The PDK used here is IHP SG13G2 with a modified .lib file: the timing, capacitance and power values were changed, while the .lef, .gds and wire RC files are unchanged. All results below are for the modified .lib, and differ from what the original PDK gives.

File: config.mk
export PLATFORM = ihp-sg13g2
export DESIGN_NAME = mips_cpu_bus_mem_ctrl_flat
export DESIGN_NICKNAME = d
export VERILOG_FILES = /design/src/rtl/mips_cpu_bus_mem_ctrl_if.sv /design/src/rtl/mips_cpu_bus_mem_ctrl.sv /design/src/flat_wrapper.sv
export SDC_FILE = /design/constraint.sdc
export NUM_CORES = 1
export LEC_CHECK = 0
export ABC_AREA = 1
export ABC_CLOCK_PERIOD_IN_PS = 2900
export BUFFER_PORTS_ARGS = -buffer_cell sg13g2_buf_2
export CAP_MARGIN = 15
export CELL_PAD_IN_SITES_DETAIL_PLACEMENT = 1
export CELL_PAD_IN_SITES_GLOBAL_PLACEMENT = 1
export CORE_UTILIZATION = 42
export CTS_BUF_LIST = sg13g2_buf_2 sg13g2_buf_4 sg13g2_buf_8
export DETAILED_ROUTE_END_ITERATION = 12
export LIB_FILES = /design/modified/sg13g2_stdcell_typ_1p20V_25C.lib
export PLACE_DENSITY_LB_ADDON = 0.1
export SLEW_MARGIN = 20
export SYNTH_ARGS = -nofsm -noshare
export SYNTH_HDL_FRONTEND = slang
export SYNTH_SLANG_ARGS = --single-unit
File: constraint.sdc
create_clock -name clk -period 2.9 [get_ports clk]
set_input_delay 0.29 -clock clk [delete_from_list [all_inputs] [get_ports clk]]
set_output_delay 0.29 -clock clk [all_outputs]
set_load 0.02 [all_outputs]
File: src/rtl/mips_cpu_bus_mem_ctrl_if.sv
`default_nettype none
// ============================================================================
//  Module   : mips_cpu_bus_mem_ctrl_if
//  Brief    : Avalon-MM memory bus bundle between the CPU sequencer and memory.
//  Revision : 1.0  initial release
// ============================================================================
interface mips_cpu_bus_mem_ctrl_if;
    logic [31:0] address;
    logic        read;
    logic        write;
    logic [31:0] writedata;
    logic [3:0]  byteenable;
    logic        waitrequest;
    logic [31:0] readdata;

    modport master (
        output address, read, write, writedata, byteenable,
        input  waitrequest, readdata
    );

    modport slave (
        input  address, read, write, writedata, byteenable,
        output waitrequest, readdata
    );
endinterface
`default_nettype wire

File: src/rtl/mips_cpu_bus_mem_ctrl.sv
`default_nettype none
// ============================================================================
//  Module   : mips_cpu_bus_mem_ctrl
//  Brief    : Bus-master sequencer: instruction fetch, load/store, exec strobes.
//  Revision : 1.0  initial release
// ============================================================================
module mips_cpu_bus_mem_ctrl #(
    parameter logic [31:0] RESET_VECTOR = 32'hBFC00000,
    parameter logic [3:0]  BE_FETCH     = 4'hF
) (
    input  wire logic               clk,
    input  wire logic               reset,
    input  wire logic [31:0]        pc,
    input  wire logic               active,
    input  wire logic               mem_read,
    input  wire logic               mem_write,
    input  wire logic [31:0]        data_addr,
    input  wire logic [31:0]        data_wdata,
    input  wire logic [3:0]         data_be,
    mips_cpu_bus_mem_ctrl_if.master bus,
    output logic [31:0]             instr,
    output logic [31:0]             load_data,
    output logic                    exec1,
    output logic                    exec2,
    output logic                    halted
);

    typedef enum logic [2:0] {
        S_IDLE   = 3'd0,
        S_FETCH  = 3'd1,
        S_EXEC1  = 3'd2,
        S_MEM    = 3'd3,
        S_EXEC2  = 3'd4,
        S_HALTED = 3'd5
    } state_t;

    state_t      state_q, state_d;
    logic [31:0] instr_q, instr_d;
    logic [31:0] load_data_q, load_data_d;
    logic        rd_q, rd_d;
    logic        wr_q, wr_d;
    logic [29:0] addr_q, addr_d;
    logic [31:0] wdata_q, wdata_d;
    logic [3:0]  be_q, be_d;
    logic        exec2_q, exec2_d;
    logic        halted_q, halted_d;

    logic [31:0] w_address;
    logic        w_read;
    logic        w_write;
    logic [31:0] w_writedata;
    logic [3:0]  w_byteenable;
    logic        w_exec1;
    logic        w_unused;

    // Word alignment discards the low address bits; the reset vector is documentary.
    assign w_unused = ^{pc[1:0], data_addr[1:0], RESET_VECTOR};

    always_comb begin
        state_d      = state_q;
        instr_d      = instr_q;
        load_data_d  = load_data_q;
        rd_d         = rd_q;
        wr_d         = wr_q;
        addr_d       = addr_q;
        wdata_d      = wdata_q;
        be_d         = be_q;
        w_address    = '0;
        w_read       = 1'b0;
        w_write      = 1'b0;
        w_writedata  = '0;
        w_byteenable = '0;
        w_exec1      = 1'b0;

        case (state_q)
            S_IDLE: state_d = S_FETCH;
            S_FETCH: begin
                if (!active) begin
                    state_d = S_HALTED;
                end else begin
                    w_read       = 1'b1;
                    w_address    = {pc[31:2], 2'b00};
                    w_byteenable = BE_FETCH;
                    if (!bus.waitrequest) begin
                        instr_d = bus.readdata;
                        state_d = S_EXEC1;
                    end
                end
            end
            S_EXEC1: begin
                w_exec1 = 1'b1;
                rd_d    = mem_read;
                // A simultaneous write request is dropped in favour of the read.
                wr_d    = mem_write & ~mem_read;
                addr_d  = data_addr[31:2];
                wdata_d = data_wdata;
                be_d    = data_be;
                state_d = (mem_read || mem_write) ? S_MEM : S_EXEC2;
            end
            S_MEM: begin
                w_address    = {addr_q, 2'b00};
                w_byteenable = be_q;
                if (rd_q) begin
                    w_read = 1'b1;
                end else if (wr_q) begin
                    w_write     = 1'b1;
                    w_writedata = wdata_q;
                end
                if (!bus.waitrequest) begin
                    if (rd_q) begin
                        load_data_d = bus.readdata;
                    end
                    state_d = S_EXEC2;
                end
            end
            S_EXEC2:  state_d = S_FETCH;
            S_HALTED: state_d = S_HALTED;
            default:  state_d = S_IDLE;
        endcase

        // Strobes are taken from flops so the PC unit sees clean edges.
        exec2_d  = (state_d == S_EXEC2);
        halted_d = (state_d == S_HALTED);
    end

    always_ff @(posedge clk) begin
        if (reset) begin
            state_q     <= S_IDLE;
            instr_q     <= '0;
            load_data_q <= '0;
            rd_q        <= 1'b0;
            wr_q        <= 1'b0;
            addr_q      <= '0;
            wdata_q     <= '0;
            be_q        <= '0;
            exec2_q     <= 1'b0;
            halted_q    <= 1'b0;
        end else begin
            state_q     <= state_d;
            instr_q     <= instr_d;
            load_data_q <= load_data_d;
            rd_q        <= rd_d;
            wr_q        <= wr_d;
            addr_q      <= addr_d;
            wdata_q     <= wdata_d;
            be_q        <= be_d;
            exec2_q     <= exec2_d;
            halted_q    <= halted_d;
        end
    end

    assign bus.address    = w_address;
    assign bus.read       = w_read;
    assign bus.write      = w_write;
    assign bus.writedata  = w_writedata;
    assign bus.byteenable = w_byteenable;
    assign instr          = instr_q;
    assign load_data      = load_data_q;
    assign exec1          = w_exec1;
    assign exec2          = exec2_q;
    assign halted         = halted_q;

endmodule
`default_nettype wire

File: src/flat_wrapper.sv
// flat-port wrapper written by rule: the top's interface ports become plain ports
module mips_cpu_bus_mem_ctrl_flat 
#(
    parameter logic [31:0] RESET_VECTOR = 32'hBFC00000,
    parameter logic [3:0]  BE_FETCH     = 4'hF
)
  (clk, reset, pc, active, mem_read, mem_write, data_addr, data_wdata, data_be, instr, load_data, exec1, exec2, halted, bus_address, bus_read, bus_write, bus_writedata, bus_byteenable, bus_waitrequest, bus_readdata);
  mips_cpu_bus_mem_ctrl_if bus_i ();
  input  wire logic clk;
  input  wire logic reset;
  input  wire logic [31:0] pc;
  input  wire logic active;
  input  wire logic mem_read;
  input  wire logic mem_write;
  input  wire logic [31:0] data_addr;
  input  wire logic [31:0] data_wdata;
  input  wire logic [3:0] data_be;
  output logic [31:0] instr;
  output logic [31:0] load_data;
  output logic exec1;
  output logic exec2;
  output logic halted;
  output wire logic [$bits(bus_i.address)-1:0] bus_address;
  output wire logic [$bits(bus_i.read)-1:0] bus_read;
  output wire logic [$bits(bus_i.write)-1:0] bus_write;
  output wire logic [$bits(bus_i.writedata)-1:0] bus_writedata;
  output wire logic [$bits(bus_i.byteenable)-1:0] bus_byteenable;
  input wire logic [$bits(bus_i.waitrequest)-1:0] bus_waitrequest;
  input wire logic [$bits(bus_i.readdata)-1:0] bus_readdata;
  assign bus_address = bus_i.address;
  assign bus_read = bus_i.read;
  assign bus_write = bus_i.write;
  assign bus_writedata = bus_i.writedata;
  assign bus_byteenable = bus_i.byteenable;
  assign bus_i.waitrequest = bus_waitrequest;
  assign bus_i.readdata = bus_readdata;
  mips_cpu_bus_mem_ctrl #(.RESET_VECTOR(RESET_VECTOR), .BE_FETCH(BE_FETCH)) u_core (.clk(clk), .reset(reset), .pc(pc), .active(active), .mem_read(mem_read), .mem_write(mem_write), .data_addr(data_addr), .data_wdata(data_wdata), .data_be(data_be), .bus(bus_i), .instr(instr), .load_data(load_data), .exec1(exec1), .exec2(exec2), .halted(halted));
endmodule
File: ihp-sg13g2_excerpts/config.mk
# Excerpt of ihp-sg13g2/config.mk
# A value set with ?= is a default, which the design's own settings replace.
export DONT_USE_CELLS += \
sg13g2_lgcp_1 \
sg13g2_sighold \
sg13g2_slgcp_1 \
sg13g2_dfrbp_2
export IO_PLACER_V ?= Metal2
export IO_PLACER_H ?= Metal3
export CORE_MARGIN ?= 17.5
export PLACE_DENSITY ?= 0.65
export MIN_ROUTING_LAYER    ?= Metal2
export MAX_ROUTING_LAYER    ?= Metal5
File: ihp-sg13g2_excerpts/tech.lef
# Excerpt of ihp-sg13g2/lef/sg13g2_tech.lef
LAYER Metal2
  TYPE ROUTING ;
  DIRECTION VERTICAL ;
  PITCH 0.48 ;
  WIDTH 0.20 ;
END Metal2
LAYER Metal3
  TYPE ROUTING ;
  DIRECTION HORIZONTAL ;
  PITCH 0.42 ;
  WIDTH 0.20 ;
END Metal3
LAYER Metal4
  TYPE ROUTING ;
  DIRECTION VERTICAL ;
  PITCH 0.48 ;
  WIDTH 0.20 ;
END Metal4
LAYER Metal5
  TYPE ROUTING ;
  DIRECTION HORIZONTAL ;
  PITCH 0.42 ;
  WIDTH 0.20 ;
END Metal5
# Excerpt of ihp-sg13g2/lef/sg13g2_stdcell.lef
SITE CoreSite
  CLASS CORE ;
  SIZE 0.48 BY 3.78 ;
END CoreSite
File: ihp-sg13g2_excerpts/setRC.tcl
# Excerpt of ihp-sg13g2/setRC.tcl
# Resistance in kohm and capacitance in pF, per um of wire. Final timing uses extracted values instead.
set_layer_rc -layer Metal2 -resistance 2.53519E-03 -capacitance 1.69121E-04
set_layer_rc -layer Metal3 -resistance 1.54329E-03 -capacitance 1.82832E-04
set_layer_rc -layer Metal4 -resistance 6.31424E-04 -capacitance 1.66454E-04
set_layer_rc -layer Metal5 -resistance 6.84051E-04 -capacitance 8.57431E-05
set_wire_rc -signal -resistance 2.07259E-03 -capacitance 1.73072E-04
set_wire_rc -clock -resistance 2.48603E-03 -capacitance 1.44812E-04
File: ihp-sg13g2_excerpts/modified/cells.lib
/* Modified .lib (not the original IHP SG13G2 values) */
/* Excerpt of the modified library that the flow read. Cells: for some kinds of gate, the type with
   the most total area after synthesis (run 1). It also covers part of the worst setup path after
   layout (run 1). Delay tables are given for some arcs of that path, cut to the rows and columns
   near its slews and loads. Further tables are examples, with their first few index points only.
   Other cells, attributes and tables are omitted. */
/* /design/modified/sg13g2_stdcell_typ_1p20V_25C.lib (modified) */
library (sg13g2_stdcell_typ_1p20V_25C) {
  delay_model : table_lookup;
  capacitive_load_unit (1,pf);
  leakage_power_unit : "1pW";
  time_unit : "1ns";
  voltage_unit : "1V";
  nom_voltage : 1.2;
  power_lut_template (POWER_7x7ds1) {
    variable_1 : input_transition_time;
    variable_2 : total_output_net_capacitance;
  }
  lu_table_template (TIMING_DELAY_7x7ds1) {
    variable_1 : input_net_transition;
    variable_2 : total_output_net_capacitance;
  }
  power_lut_template (passive_POWER_7x1ds1) {
    variable_1 : input_transition_time;
  }
  cell (sg13g2_buf_1) {
    area : 7.2576;
    pin (X) {
      direction : "output";
      function : "A";
      timing () {
        related_pin : "A";
        timing_sense : positive_unate;
        timing_type : combinational;
        cell_rise (TIMING_DELAY_7x7ds1) {
          index_1 ("0.0186, 0.0966, 0.174, 0.3294, 0.6408");
          index_2 ("0.001, 0.0234, 0.039");
          values ( \
            "0.0705753, 0.163747, 0.225625", \
            "0.117824, 0.211904, 0.273882", \
            "0.147379, 0.242506, 0.304367", \
            "0.188729, 0.28784, 0.349584", \
            "0.24432, 0.353591, 0.414806" \
          );
        }
      }
    }
    pin (A) {
      direction : "input";
      capacitance : 0.00228602;
      rise_capacitance : 0.00231566;
      fall_capacitance : 0.00225639;
    }
  }
  cell (sg13g2_buf_8) {
    area : 23.5872;
    cell_leakage_power : 512.591;
    pin (X) {
      direction : "output";
      function : "A";
    }
    pin (A) {
      direction : "input";
      capacitance : 0.00865144;
      rise_capacitance : 0.00879594;
      fall_capacitance : 0.00850695;
    }
  }
  cell (sg13g2_dfrbpq_1) {
    area : 48.9888;
    cell_leakage_power : 536.042;
    pin (Q) {
      direction : "output";
      function : "IQ";
      timing () {
        related_pin : "CLK";
        timing_sense : non_unate;
        timing_type : rising_edge;
        cell_rise (TIMING_DELAY_7x7ds1) {
          index_1 ("0.0186, 0.0966");
          index_2 ("0.001, 0.0234, 0.039");
          values ( \
            "0.218837, 0.310178, 0.370821", \
            "0.271436, 0.363583, 0.424388" \
          );
        }
      }
    }
    pin (CLK) {
      direction : "input";
      capacitance : 0.00324053;
      rise_capacitance : 0.00347414;
      fall_capacitance : 0.00296797;
      internal_power () {
        rise_power (passive_POWER_7x1ds1) {
          index_1 ("0.0186, 0.0966");
          values ( \
            "0.0135876, 0.0131124" \
          );
        }
      }
    }
    pin (D) {
      direction : "input";
      capacitance : 0.00166096;
      rise_capacitance : 0.00164915;
      fall_capacitance : 0.00167277;
    }
    pin (RESET_B) {
      direction : "input";
      capacitance : 0.00595139;
      rise_capacitance : 0.00596301;
      fall_capacitance : 0.0059417;
    }
    ff (IQ,IQN) {
      clear : "RESET_B'";
      clocked_on : "CLK";
      next_state : "D";
    }
  }
  cell (sg13g2_inv_1) {
    area : 5.4432;
    cell_leakage_power : 80.0141;
    pin (Y) {
      direction : "output";
      function : "!(A)";
      timing () {
        related_pin : "A";
        timing_sense : negative_unate;
        timing_type : combinational;
        cell_fall (TIMING_DELAY_7x7ds1) {
          index_1 ("0.0186, 0.0966");
          index_2 ("0.001, 0.0234");
          values ( \
            "0.0278373, 0.101007", \
            "0.0555579, 0.16499" \
          );
        }
      }
    }
    pin (A) {
      direction : "input";
      capacitance : 0.00232263;
      rise_capacitance : 0.00236455;
      fall_capacitance : 0.00228073;
    }
  }
  cell (sg13g2_nand2_1) {
    area : 7.2576;
    cell_leakage_power : 82.8705;
    pin (Y) {
      direction : "output";
      function : "!(A*B)";
      timing () {
        related_pin : "B";
        timing_sense : negative_unate;
        timing_type : combinational;
        cell_rise (TIMING_DELAY_7x7ds1) {
          index_1 ("0.0186, 0.0966, 0.174");
          index_2 ("0.001, 0.0234");
          values ( \
            "0.0267439, 0.0911394", \
            "0.052759, 0.134808", \
            "0.0665973, 0.169781" \
          );
        }
      }
      internal_power () {
        related_pin : "B";
        rise_power (POWER_7x7ds1) {
          index_1 ("0.0186, 0.0966");
          index_2 ("0.001, 0.0234");
          values ( \
            "0.0022826, 0.00245524", \
            "0.00210409, 0.00229595" \
          );
        }
      }
    }
    pin (A) {
      direction : "input";
      capacitance : 0.00352083;
      rise_capacitance : 0.00357172;
      fall_capacitance : 0.00346995;
    }
    pin (B) {
      direction : "input";
      capacitance : 0.00363331;
      rise_capacitance : 0.00377716;
      fall_capacitance : 0.00348944;
    }
  }
  cell (sg13g2_nor2_1) {
    area : 7.2576;
    pin (Y) {
      direction : "output";
      function : "!(A+B)";
      timing () {
        related_pin : "B";
        timing_sense : negative_unate;
        timing_type : combinational;
        cell_rise (TIMING_DELAY_7x7ds1) {
          index_1 ("0.0186, 0.0966");
          index_2 ("0.0234, 0.039");
          values ( \
            "0.157811, 0.242498", \
            "0.190997, 0.275778" \
          );
        }
      }
    }
    pin (A) {
      direction : "input";
      capacitance : 0.00264539;
      rise_capacitance : 0.0026206;
      fall_capacitance : 0.00267019;
    }
    pin (B) {
      direction : "input";
      capacitance : 0.00253958;
      rise_capacitance : 0.00260371;
      fall_capacitance : 0.00247545;
    }
  }
  cell (sg13g2_nor3_1) {
    area : 9.072;
    cell_leakage_power : 133.118;
    pin (Y) {
      direction : "output";
      function : "!(A+B+C)";
      internal_power () {
        related_pin : "C";
        rise_power (POWER_7x7ds1) {
          index_1 ("0.0186, 0.0966, 0.174");
          index_2 ("0.001, 0.0234, 0.039");
          values ( \
            "0.00403943, 0.00448376, 0.00447502", \
            "0.00385586, 0.00419203, 0.00421254", \
            "0.004016, 0.0041162, 0.0041375" \
          );
        }
      }
    }
    pin (A) {
      direction : "input";
      capacitance : 0.00261955;
      rise_capacitance : 0.00258401;
      fall_capacitance : 0.00265508;
    }
    pin (B) {
      direction : "input";
      capacitance : 0.00262937;
      rise_capacitance : 0.00262101;
      fall_capacitance : 0.00263774;
    }
    pin (C) {
      direction : "input";
      capacitance : 0.00252192;
      rise_capacitance : 0.00258928;
      fall_capacitance : 0.00245457;
    }
  }
  cell (sg13g2_tiehi) {
    area : 7.2576;
    cell_leakage_power : 61.5501;
    pin (L_HI) {
      direction : "output";
      function : "1";
    }
  }
}
(results with the modified .lib)
# Cells and area after synthesis (run 1), for the excerpt's cell types
# synth_cells_by_type
cell	count	area_um2
dfrbpq_1	137	6711.5
nor3_1	173	1569.5
nor2_1	215	1560.4
nand2_1	106	769.3
buf_8	14	330.2
buf_1	29	210.5
inv_1	7	38.1
tiehi	1	7.3
types not in the excerpt (11)	88	1036.0
all cells	770	12232.7

# Cell delays on the worst setup path of the routed design (run 1)
# Extracted parasitics: loads include the wires, and delays are computed at the effective capacitance, not at the whole load.
# layout_path_start
path_kind	register to output
launch_clock_arrival_ns	0.4557
# layout_path_arcs
cell	arc	edges	wire_delay_in_ns	input_slew_ns	load_pF	arc_delay_ns	t_out_ns
dfrbpq_1	CLK -> Q	rise -> rise	0.0000	0.0343	0.0098	0.2655	0.7212
nor2b_2	B_N -> Y	rise -> rise	0.0001	0.0692	0.0160	0.1387	0.8599
inv_1	A -> Y	rise -> fall	0.0001	0.0811	0.0064	0.0746	0.9346
nor2_1	B -> Y	fall -> rise	0.0000	0.0525	0.0335	0.2267	1.1613
buf_1	A -> X	rise -> rise	0.0002	0.2681	0.0353	0.3168	1.4784
buf_1	A -> X	rise -> rise	0.0008	0.2135	0.0150	0.2179	1.6971
buf_1	A -> X	rise -> rise	0.0002	0.1031	0.0358	0.2636	1.9609
nand2_1	A -> Y	rise -> fall	0.0003	0.2150	0.0052	0.0988	2.0599
nand2_1	B -> Y	fall -> rise	0.0001	0.0728	0.0055	0.0602	2.1202
buf_2	A -> X	rise -> rise	0.0001	0.0452	0.0253	0.1505	2.2708
# layout_path_end
t_arrival_ns	2.2712
t_required_ns	2.6100
path_slack_ns	0.3388

(results with the modified .lib)
==> flow_summary.toml, run 1 <==
[clock_network]
tritoncts = "built"
cts.sinks = 137
cts_resized = 0
clk_pin_slew_ns = 0.04
cts_buffers = 49
insertion_delay_ns = 0.47
clockBufferDepth = 3
ctsHtreeMaxLevel = 5
cts-root-buf = "buf_8"

[drt]
drt_pass1_iterations = 4
vias = 6253
wl_mm = 31.88
viasPerCell = 4.975
drt_iter0_markers = 280
drc = 0
ant_nets = 0
wl_per_cell_microns = 25.36

[yosys]
synth_comb_area_leader = "simple AND/OR/NAND/NOR gates"
yosys.area_share.xor_xnor_pct = 0
synth.area.mux_share_pct = 0
netlist_area_sq_mm = 0.01223
synth-warning-count = 1
synth.ff_latch_count = 137
synth-compound-area-share_pct = 0
synth.distinct_cells = 19
syn_area_per_cell_sq_um = 15.89
synth_cells = 770
synthSimpleGateAreaFrac_pct = 38.22
yosysSeqAreaShare_pct = 54.87

[layout]
nNetsFinal = 1388
layout_commonest_cell = "buf_2"
n_antenna_cell = 0
mostFrequentLayoutCells = "270 x buf_2, 215 x nor2_1, 173 x nor3_1, 137 x dfrbpq_1, 137 x tiehi"
syn_to_final_growth_pct = 37.51
drive_gt1_share_pct = 28.64
final_area_sq_mm = 0.01682
nFillCells = 2025

[floorplan]
die_x_microns = 205.7
num_rows = 44
core_area_sq_mm = 0.02834
ios = 275
n_tap_cell = 0
initial_core_util_pct = 43.16
fp.dieH_microns = 205.7
dieArea_sq_mm = 0.04230

[placement]
place_area_sq_mm = 0.01552
gp_congestion = 0.5585
place_hpwl_mm = 25.99
port_buffers = 268

[sta]
fmax_ghz = 0.3904
max_slew_margin_pct = 84.11
finalSetupViolCount = 0
period_share_pct = 88.32
fin_crit_ns = 2.561
fin_worst_skew_ns = 0.01074
rsz0062_at_grt = "false"
drv_fanout = 1
fin_hold_ws_ns = 0.04120
tightestPinTransition_ns = 0.3985
finalSetupTns_ns = 0
drv_slew = 0
hold_violations = 0

[global_routing]
grt.total_usage_pct = 9.945
grt_pass1_wl_mm = 47.82
grt_pass1_vias = 6931
globalRouteOverflowTotal = 0
antenna_found_initial = 0
grt_max_degree = 17

[power]
worst_ir_drop_vdd_uv = 4325
power.density_mw_per_mm2 = 343.3
power_leakage_nw = 702.1

[flow_run]
cap_violations = 0

[worst_setup_path]
critPathSlowestCell = "buf_1"
critPathKind = "reg -> out"
worst_ep_required_time_ns = 2.61
crit_fanout = 8
start_kind = "register"
max_stage_delay_ns = 0.32
cpMostUsedCell = "buf_1"
worstPathCellList = "nor2b_2 -> inv_1 -> nor2_1 -> buf_1 -> buf_1 -> buf_1 -> nand2_1 -> nand2_1 -> buf_2"
end_kind = "primary output"
cp.arrival_ns = 2.27

[status]
failed_checks = "max-fanout violations"
status = "finished with violations"

[hold_path]
worstHoldPathType = "in -> reg"
==> sequential cells by signal (all words and copies together) (netlist names) <==
name,cells
u_core.wdata_q,32
u_core.wr_q,1
u_core.load_data,32
u_core.rd_q,1
u_core.instr,32
u_core.halted,1
u_core.exec2,1
u_core.addr_q,30
u_core.state_q,3
u_core.be_q,4
==> through the flow <==
stage               cells  setup slack, ns  power [mW]  util, %
floorplan             907            1.517       3.460        -
global placement     1198           0.8246       3.602    54.76
detailed placement   1198           0.8035       3.609    54.76
CTS                  1256           0.2701       5.792    59.30
global route         1257          0.05404       5.923    59.35
finish               1257           0.3388       5.774    59.35
==> logic make-up (layout without fill, tap and decap cells) <==
group	count (synthesis)	in the layout
buffers and inverters	73	423
other	2	139
flip-flops	137	137
AND/OR/NAND/NOR	558	558
==> path summary, 6_finish.rpt <==
path | cells past startpoint | start | to | slack, ns
setup / recovery | 9 | u_core.state_q[1] | bus_address[7] | 0.34
hold / removal | 3 | data_addr[21] | u_core.addr_q[19] | 0.04
setup reg to reg | 8 | u_core.state_q[1] | u_core.wdata_q[5] | 0.87
hold reg to reg | 2 | u_core.wdata_q[4] | u_core.wdata_q[4] | 0.38
==> critical path: cells and delay by family, from the launching register on <==
| family | cells | cell delay [ns] |
|---|---|---|
| buffers and inverters | 5 | 1.02 |
| and+or+nand+nor | 4 | 0.53 |
| DFF | 1 | 0.27 |
==> metal layers <==
layer	vias to the layer above	wire, microns	track usage (%)
Metal1	3421	-	-
Metal2	2778	17140	24.38
Metal3	54	14460	16.21
Metal4	0	283	0
Metal5	-	0	0
==> cell type report <==
class                   count  area, sq um  share of cell area, %
inverters                   9        56.25                 0.3344
multi-input cells         558         4676                  27.80
clock buffers              58         1286                  7.648
tie cells                 139         1009                  5.997
flip-flops and latches    137         6711                  39.90
repair buffers            356         3083                  18.33
==> what timing repair did <==
item | CTS | global route
hold endpoints to repair | 0 | 1
setup buffers | 0 | 0
hold buffers | 0 | 1
==> power by group <==
| group | internal (mW) | switching, mW | total, mW |
|---|---|---|---|
| clock | 1.53 | 0.667 | 2.20 |
| sequential | 3.23 | 0.0190 | 3.25 |
| combinational | 0.141 | 0.183 | 0.324 |
==> Yosys cell counts (all sizes together) <==
cell type	instances	share of area [%]
nand2	107	6.4
nor2b	35	2.6
buf	64	6.3
nor3	198	16
nor2	217	13
tielo	1	0.059
nand2b	1	0.12
inv	9	0.46
tiehi	1	0.059
dfrbpq	137	55
Power figures use the tool's default switching activity.
==> inputs of run 2 (changes only) <==
Settings changed: ABC_CLOCK_PERIOD_IN_PS 2900 to 3200, MAX_ROUTING_LAYER set to Metal4.
Clock period 2.9 ns to 3.2 ns, I/O delays scaled along.
(results with the modified .lib)
==> flow_summary.toml, run 2 (synthesis results as in run 1) <==
[status]
status = "finished with violations"
failed_checks = "max-fanout violations"

[power]
worst_ir_drop_vdd_uv = 17590
power.density_mw_per_mm2 = 311.2
swShare_pct = 15.02
power_leakage_nw = 707.7
power_frac_seq_pct = 56.3
pwr-share-comb_pct = 5.6
clockPowerShare_pct = 38.0
fin_total_pwr_mw = 5.230
p_int_mw = 4.444
p_sw_mw = 0.7854

[hold_path]
worstHoldPathType = "in -> reg"
hold_path_depth = 3
min_from = "data_wdata[29]"
min_to = "u_core.wdata_q[29]"

[worst_setup_path]
rr_startpoint = "u_core.state_q[0]"
cp.arrival_ns = 2.40
r2r_setup_slack_ns = 1.37
crit_fanout = 8
critPathKind = "reg -> out"
r2r_end = "u_core.instr[27]"
worst_ep_required_time_ns = 2.88
end_kind = "primary output"
r2r_cells = 8
start_kind = "register"

[layout]
n_antenna_cell = 0
nNetsFinal = 1387
syn_to_final_growth_pct = 37.41
nFillCells = 2045
mostFrequentLayoutCells = "268 x buf_2, 215 x nor2_1, 173 x nor3_1, 137 x dfrbpq_1, 137 x tiehi"
layout_commonest_cell = "buf_2"
multi_input_area_sq_mm = 0.004676
register_area_sq_mm = 0.006711
final_area_sq_mm = 0.01681
drive_gt1_share_pct = 28.58

[clock_network]
cts_setup_buffers = 0
cts_resized = 0
cts_buffers = 49
clk_pin_slew_ns = 0.04
insertion_delay_ns = 0.47
clockBufferDepth = 3
cts.sinks = 137
ctsHtreeMaxLevel = 5
cts-root-buf = "buf_8"
tritoncts = "built"
hold_buffers = 0

[sta]
fmax_ghz = 0.3680
rsz0062_at_grt = "false"
tightestPinTransition_ns = 0.3536
drv_fanout = 1
period_share_pct = 84.91
hold_violations = 0
max_slew_margin_pct = 85.90
setup_slack_ns = 0.4829
finalSetupTns_ns = 0
fin_crit_ns = 2.717
fin_worst_skew_ns = 0.01056
drv_slew = 0
finalSetupViolCount = 0

[drt]
viasPerCell = 5.010
ant_nets = 0
wl_per_cell_microns = 25.58
drc = 0
drt_iter0_markers = 210
wl_mm = 32.12
drt_pass1_iterations = 4
vias = 6293

[floorplan]
core_area_sq_mm = 0.02834
die_x_microns = 205.7
n_tap_cell = 0
initial_core_util_pct = 43.16
fp.dieH_microns = 205.7
num_rows = 44
ios = 275
dieArea_sq_mm = 0.04230

[global_routing]
grt.total_usage_pct = 13.91
grt_pass1_vias = 7026
grt_pass1_wl_mm = 48.46
antenna_found_initial = 0
globalRouteOverflowTotal = 0
grt_max_degree = 17

[placement]
gp_congestion = 0.6970
port_buffers = 268
place_area_sq_mm = 0.01552
place_hpwl_mm = 26.28
pre_cts_ws_ns = 0.9417

[flow_run]
cap_violations = 0
run 2: cell count changes in the layout (fill, tap and decap cells not counted), sizes merged:
cell         previous run  this run
dlygate4sd3             1         0
run 2: worst max path at each step:
stage | start | end | slack, ns | depth (start not counted)
floorplan | u_core.state_q[1] | bus_writedata[10] | 1.79 | 8
global placement | u_core.state_q[1] | bus_address[14] | 0.96 | 9
detailed placement | u_core.state_q[1] | bus_address[14] | 0.94 | 9
CTS | u_core.state_q[1] | bus_address[14] | 0.42 | 9
global route | u_core.state_q[1] | bus_address[14] | 0.17 | 9
finish | u_core.state_q[1] | bus_address[14] | 0.48 | 9
run 2: layout make-up:
class                   count  area share [%]
flip-flops and latches    137           39.93
clock buffers              58           7.653
multi-input cells         558           27.82
repair buffers            355           18.26
inverters                   9          0.3346
tie cells                 139           6.002
run 2: power by group through the flow:
stage | registers [mW] | clock network [mW] | logic [mW]
CTS | 2.95 | 2.01 | 0.294
floorplan | 2.99 | 0 | 0.149
global route | 2.95 | 2.09 | 0.326
global placement | 2.98 | 0 | 0.287
detailed placement | 2.98 | 0 | 0.292
finish | 2.95 | 1.99 | 0.294
run 2: critical path, cell delays in order, from the launching register on:
cell      delay (ns)
dfrbpq_1        0.27
nor2b_2         0.14
inv_1           0.07
nor2_1          0.27
buf_1           0.40
buf_1           0.22
buf_1           0.24
nand2_1         0.11
nand2_1         0.06
buf_2           0.14
run 2: per-layer routing:
layer / track usage, % / part of all wire, % / routed length [microns] / up-vias
Metal1: - / - / - / 3422
Metal4: 0 / 0.73 / 235 / 0
Metal2: 24.54 / 53 / 17150 / 2824
Metal5: - / 0 / 0 / -
Metal3: 16.46 / 46 / 14740 / 47
run 2: stage by stage:
stage                     utilization, %  hold slack (ns)  instances
after floorplan                        -           0.3517        907
after global placement             54.77           0.3635       1198
after detailed placement           54.77           0.3681       1198
after CTS                          59.31          0.04844       1256
after global routing               59.31          0.03551       1256
final                              59.31          0.06957       1256
==> inputs of run 3 (changes only) <==
Settings changed: ABC_CLOCK_PERIOD_IN_PS 3200 to 2600, CORE_UTILIZATION 42 to 39.
Clock period 3.2 ns to 2.6 ns, I/O delays scaled along.
(results with the modified .lib)
==> flow_summary.toml, run 3 (synthesis results as in run 1) <==
[global_routing]
grt.total_usage_pct = 13.76
globalRouteOverflowTotal = 0
antenna_found_initial = 0
grt_pass1_vias = 7219
grt_max_degree = 17
grt_pass1_wl_mm = 51.21

[sta]
fin_hold_ws_ns = 0.02136
fin_crit_ns = 2.314
period_share_pct = 88.99
finalSetupViolCount = 0
fmax_ghz = 0.4322
hold_violations = 0
rsz0062_at_grt = "false"
tightestPinTransition_ns = 0.2830
setup_slack_ns = 0.2863
drv_slew = 0
max_slew_margin_pct = 88.71
finalSetupTns_ns = 0
drv_fanout = 1
fin_worst_skew_ns = 0.01375

[layout]
final_core_util_pct = 57.28
layout_commonest_cell = "buf_2"
layoutNonFillerInstCount = 1305
mostFrequentLayoutCells = "274 x buf_2, 214 x nor2_1, 173 x nor3_1, 137 x dfrbpq_1, 137 x tiehi"
nFillCells = 2148
final_area_sq_mm = 0.01759
syn_to_final_growth_pct = 43.83
n_antenna_cell = 0
nNetsFinal = 1436
drive_gt1_share_pct = 28.05

[clock_network]
cts_buffers = 49
clk_pin_slew_ns = 0.04
cts_setup_buffers = 0
cts-root-buf = "buf_8"
insertion_delay_ns = 0.47
cts.sinks = 137
clockBufferDepth = 3
tritoncts = "built"
ctsHtreeMaxLevel = 5

[drt]
wl_per_cell_microns = 25.90
drt_iter0_markers = 240
vias = 6511
drt-metal2-wl_mm = 18.14
ant_nets = 0
wl_metal4_microns = 436
drt_pass1_iterations = 4
wl_mm = 33.80
wl_metal3_mm = 15.22
viasPerCell = 4.989
drc = 0

[placement]
port_buffers = 268
place_hpwl_mm = 26.39
pre_cts_ws_ns = 0.5260
dp.cells = 1201
gp_congestion = 0.7039
place_area_sq_mm = 0.01555

[worst_setup_path]
crit_fanout = 8
start_kind = "register"
cp.arrival_ns = 2.05
critPathKind = "reg -> out"
rr_startpoint = "u_core.state_q[0]"
end_kind = "primary output"
worstPathCellList = "nor2b_2 -> inv_1 -> nor2_2 -> buf_2 -> buf_1 -> nand2_1 -> nand2_1 -> buf_2"
max_stage_delay_ns = 0.28
critPathSlowestCell = "dfrbpq_1"
critPathLaunch = "u_core.state_q[1]"
worst_ep_required_time_ns = 2.34

[flow_run]
cap_violations = 0

[floorplan]
core_area_sq_mm = 0.03071
num_rows = 46
fp.dieH_microns = 212.1
dieArea_sq_mm = 0.04499
n_tap_cell = 0
ios = 275
die_x_microns = 212.1
initial_core_util_pct = 39.83

[status]
status = "finished with violations"
failed_checks = "max-fanout violations"

[power]
power.density_mw_per_mm2 = 369.9
fin_total_pwr_mw = 6.508
worst_ir_drop_vdd_uv = 9030
power_leakage_nw = 824.4

[hold_path]
min_from = "data_addr[5]"
worstHoldPathType = "in -> reg"
==> run 3: final timing paths <==
kind,end,slack [ns],depth (start not counted)
max,bus_address[7],0.29,8
min,u_core.addr_q[3],0.02,3
max reg2reg,u_core.instr[11],0.82,8
min reg2reg,u_core.wdata_q[11],0.39,2
==> run 3: critical path, delay by kind of cell, from the launching register on <==
family	cells	cell delay, ns
flip-flops	1	0.28
buffers and inverters	4	0.80
AND/OR/NAND/NOR	4	0.51
==> run 3: cell type report <==
class                           instances  area [sq um]  area share (%)
Clock buffer                           58          1286           7.312
Inverter                                9         61.69          0.3506
Multi-Input combinational cell        558          4679           26.60
Sequential cell                       137          6711           38.15
Tie cell                              139          1009           5.734
Timing Repair Buffer                  404          3847           21.86
==> run 3: power by group <==
group | switching, mW | internal (mW)
clock | 0.759 | 1.71
sequential | 0.0216 | 3.60
combinational | 0.215 | 0.199
==> run 3: per-layer routing <==
| layer | part of all wire, % | track usage (%) | up-vias |
|---|---|---|---|
| Metal3 | 45 | 15.93 | 58 |
| Metal2 | 54 | 24.54 | 2929 |
| Metal1 | - | - | 3524 |
| Metal5 | 0 | - | - |
| Metal4 | 1.3 | 0.1967 | 0 |
==> run 3: timing repair <==
action,CTS,global route
hold endpoints to repair,33,13
hold buffers,33,13
resized for setup,0,3
setup endpoints to repair,0,14
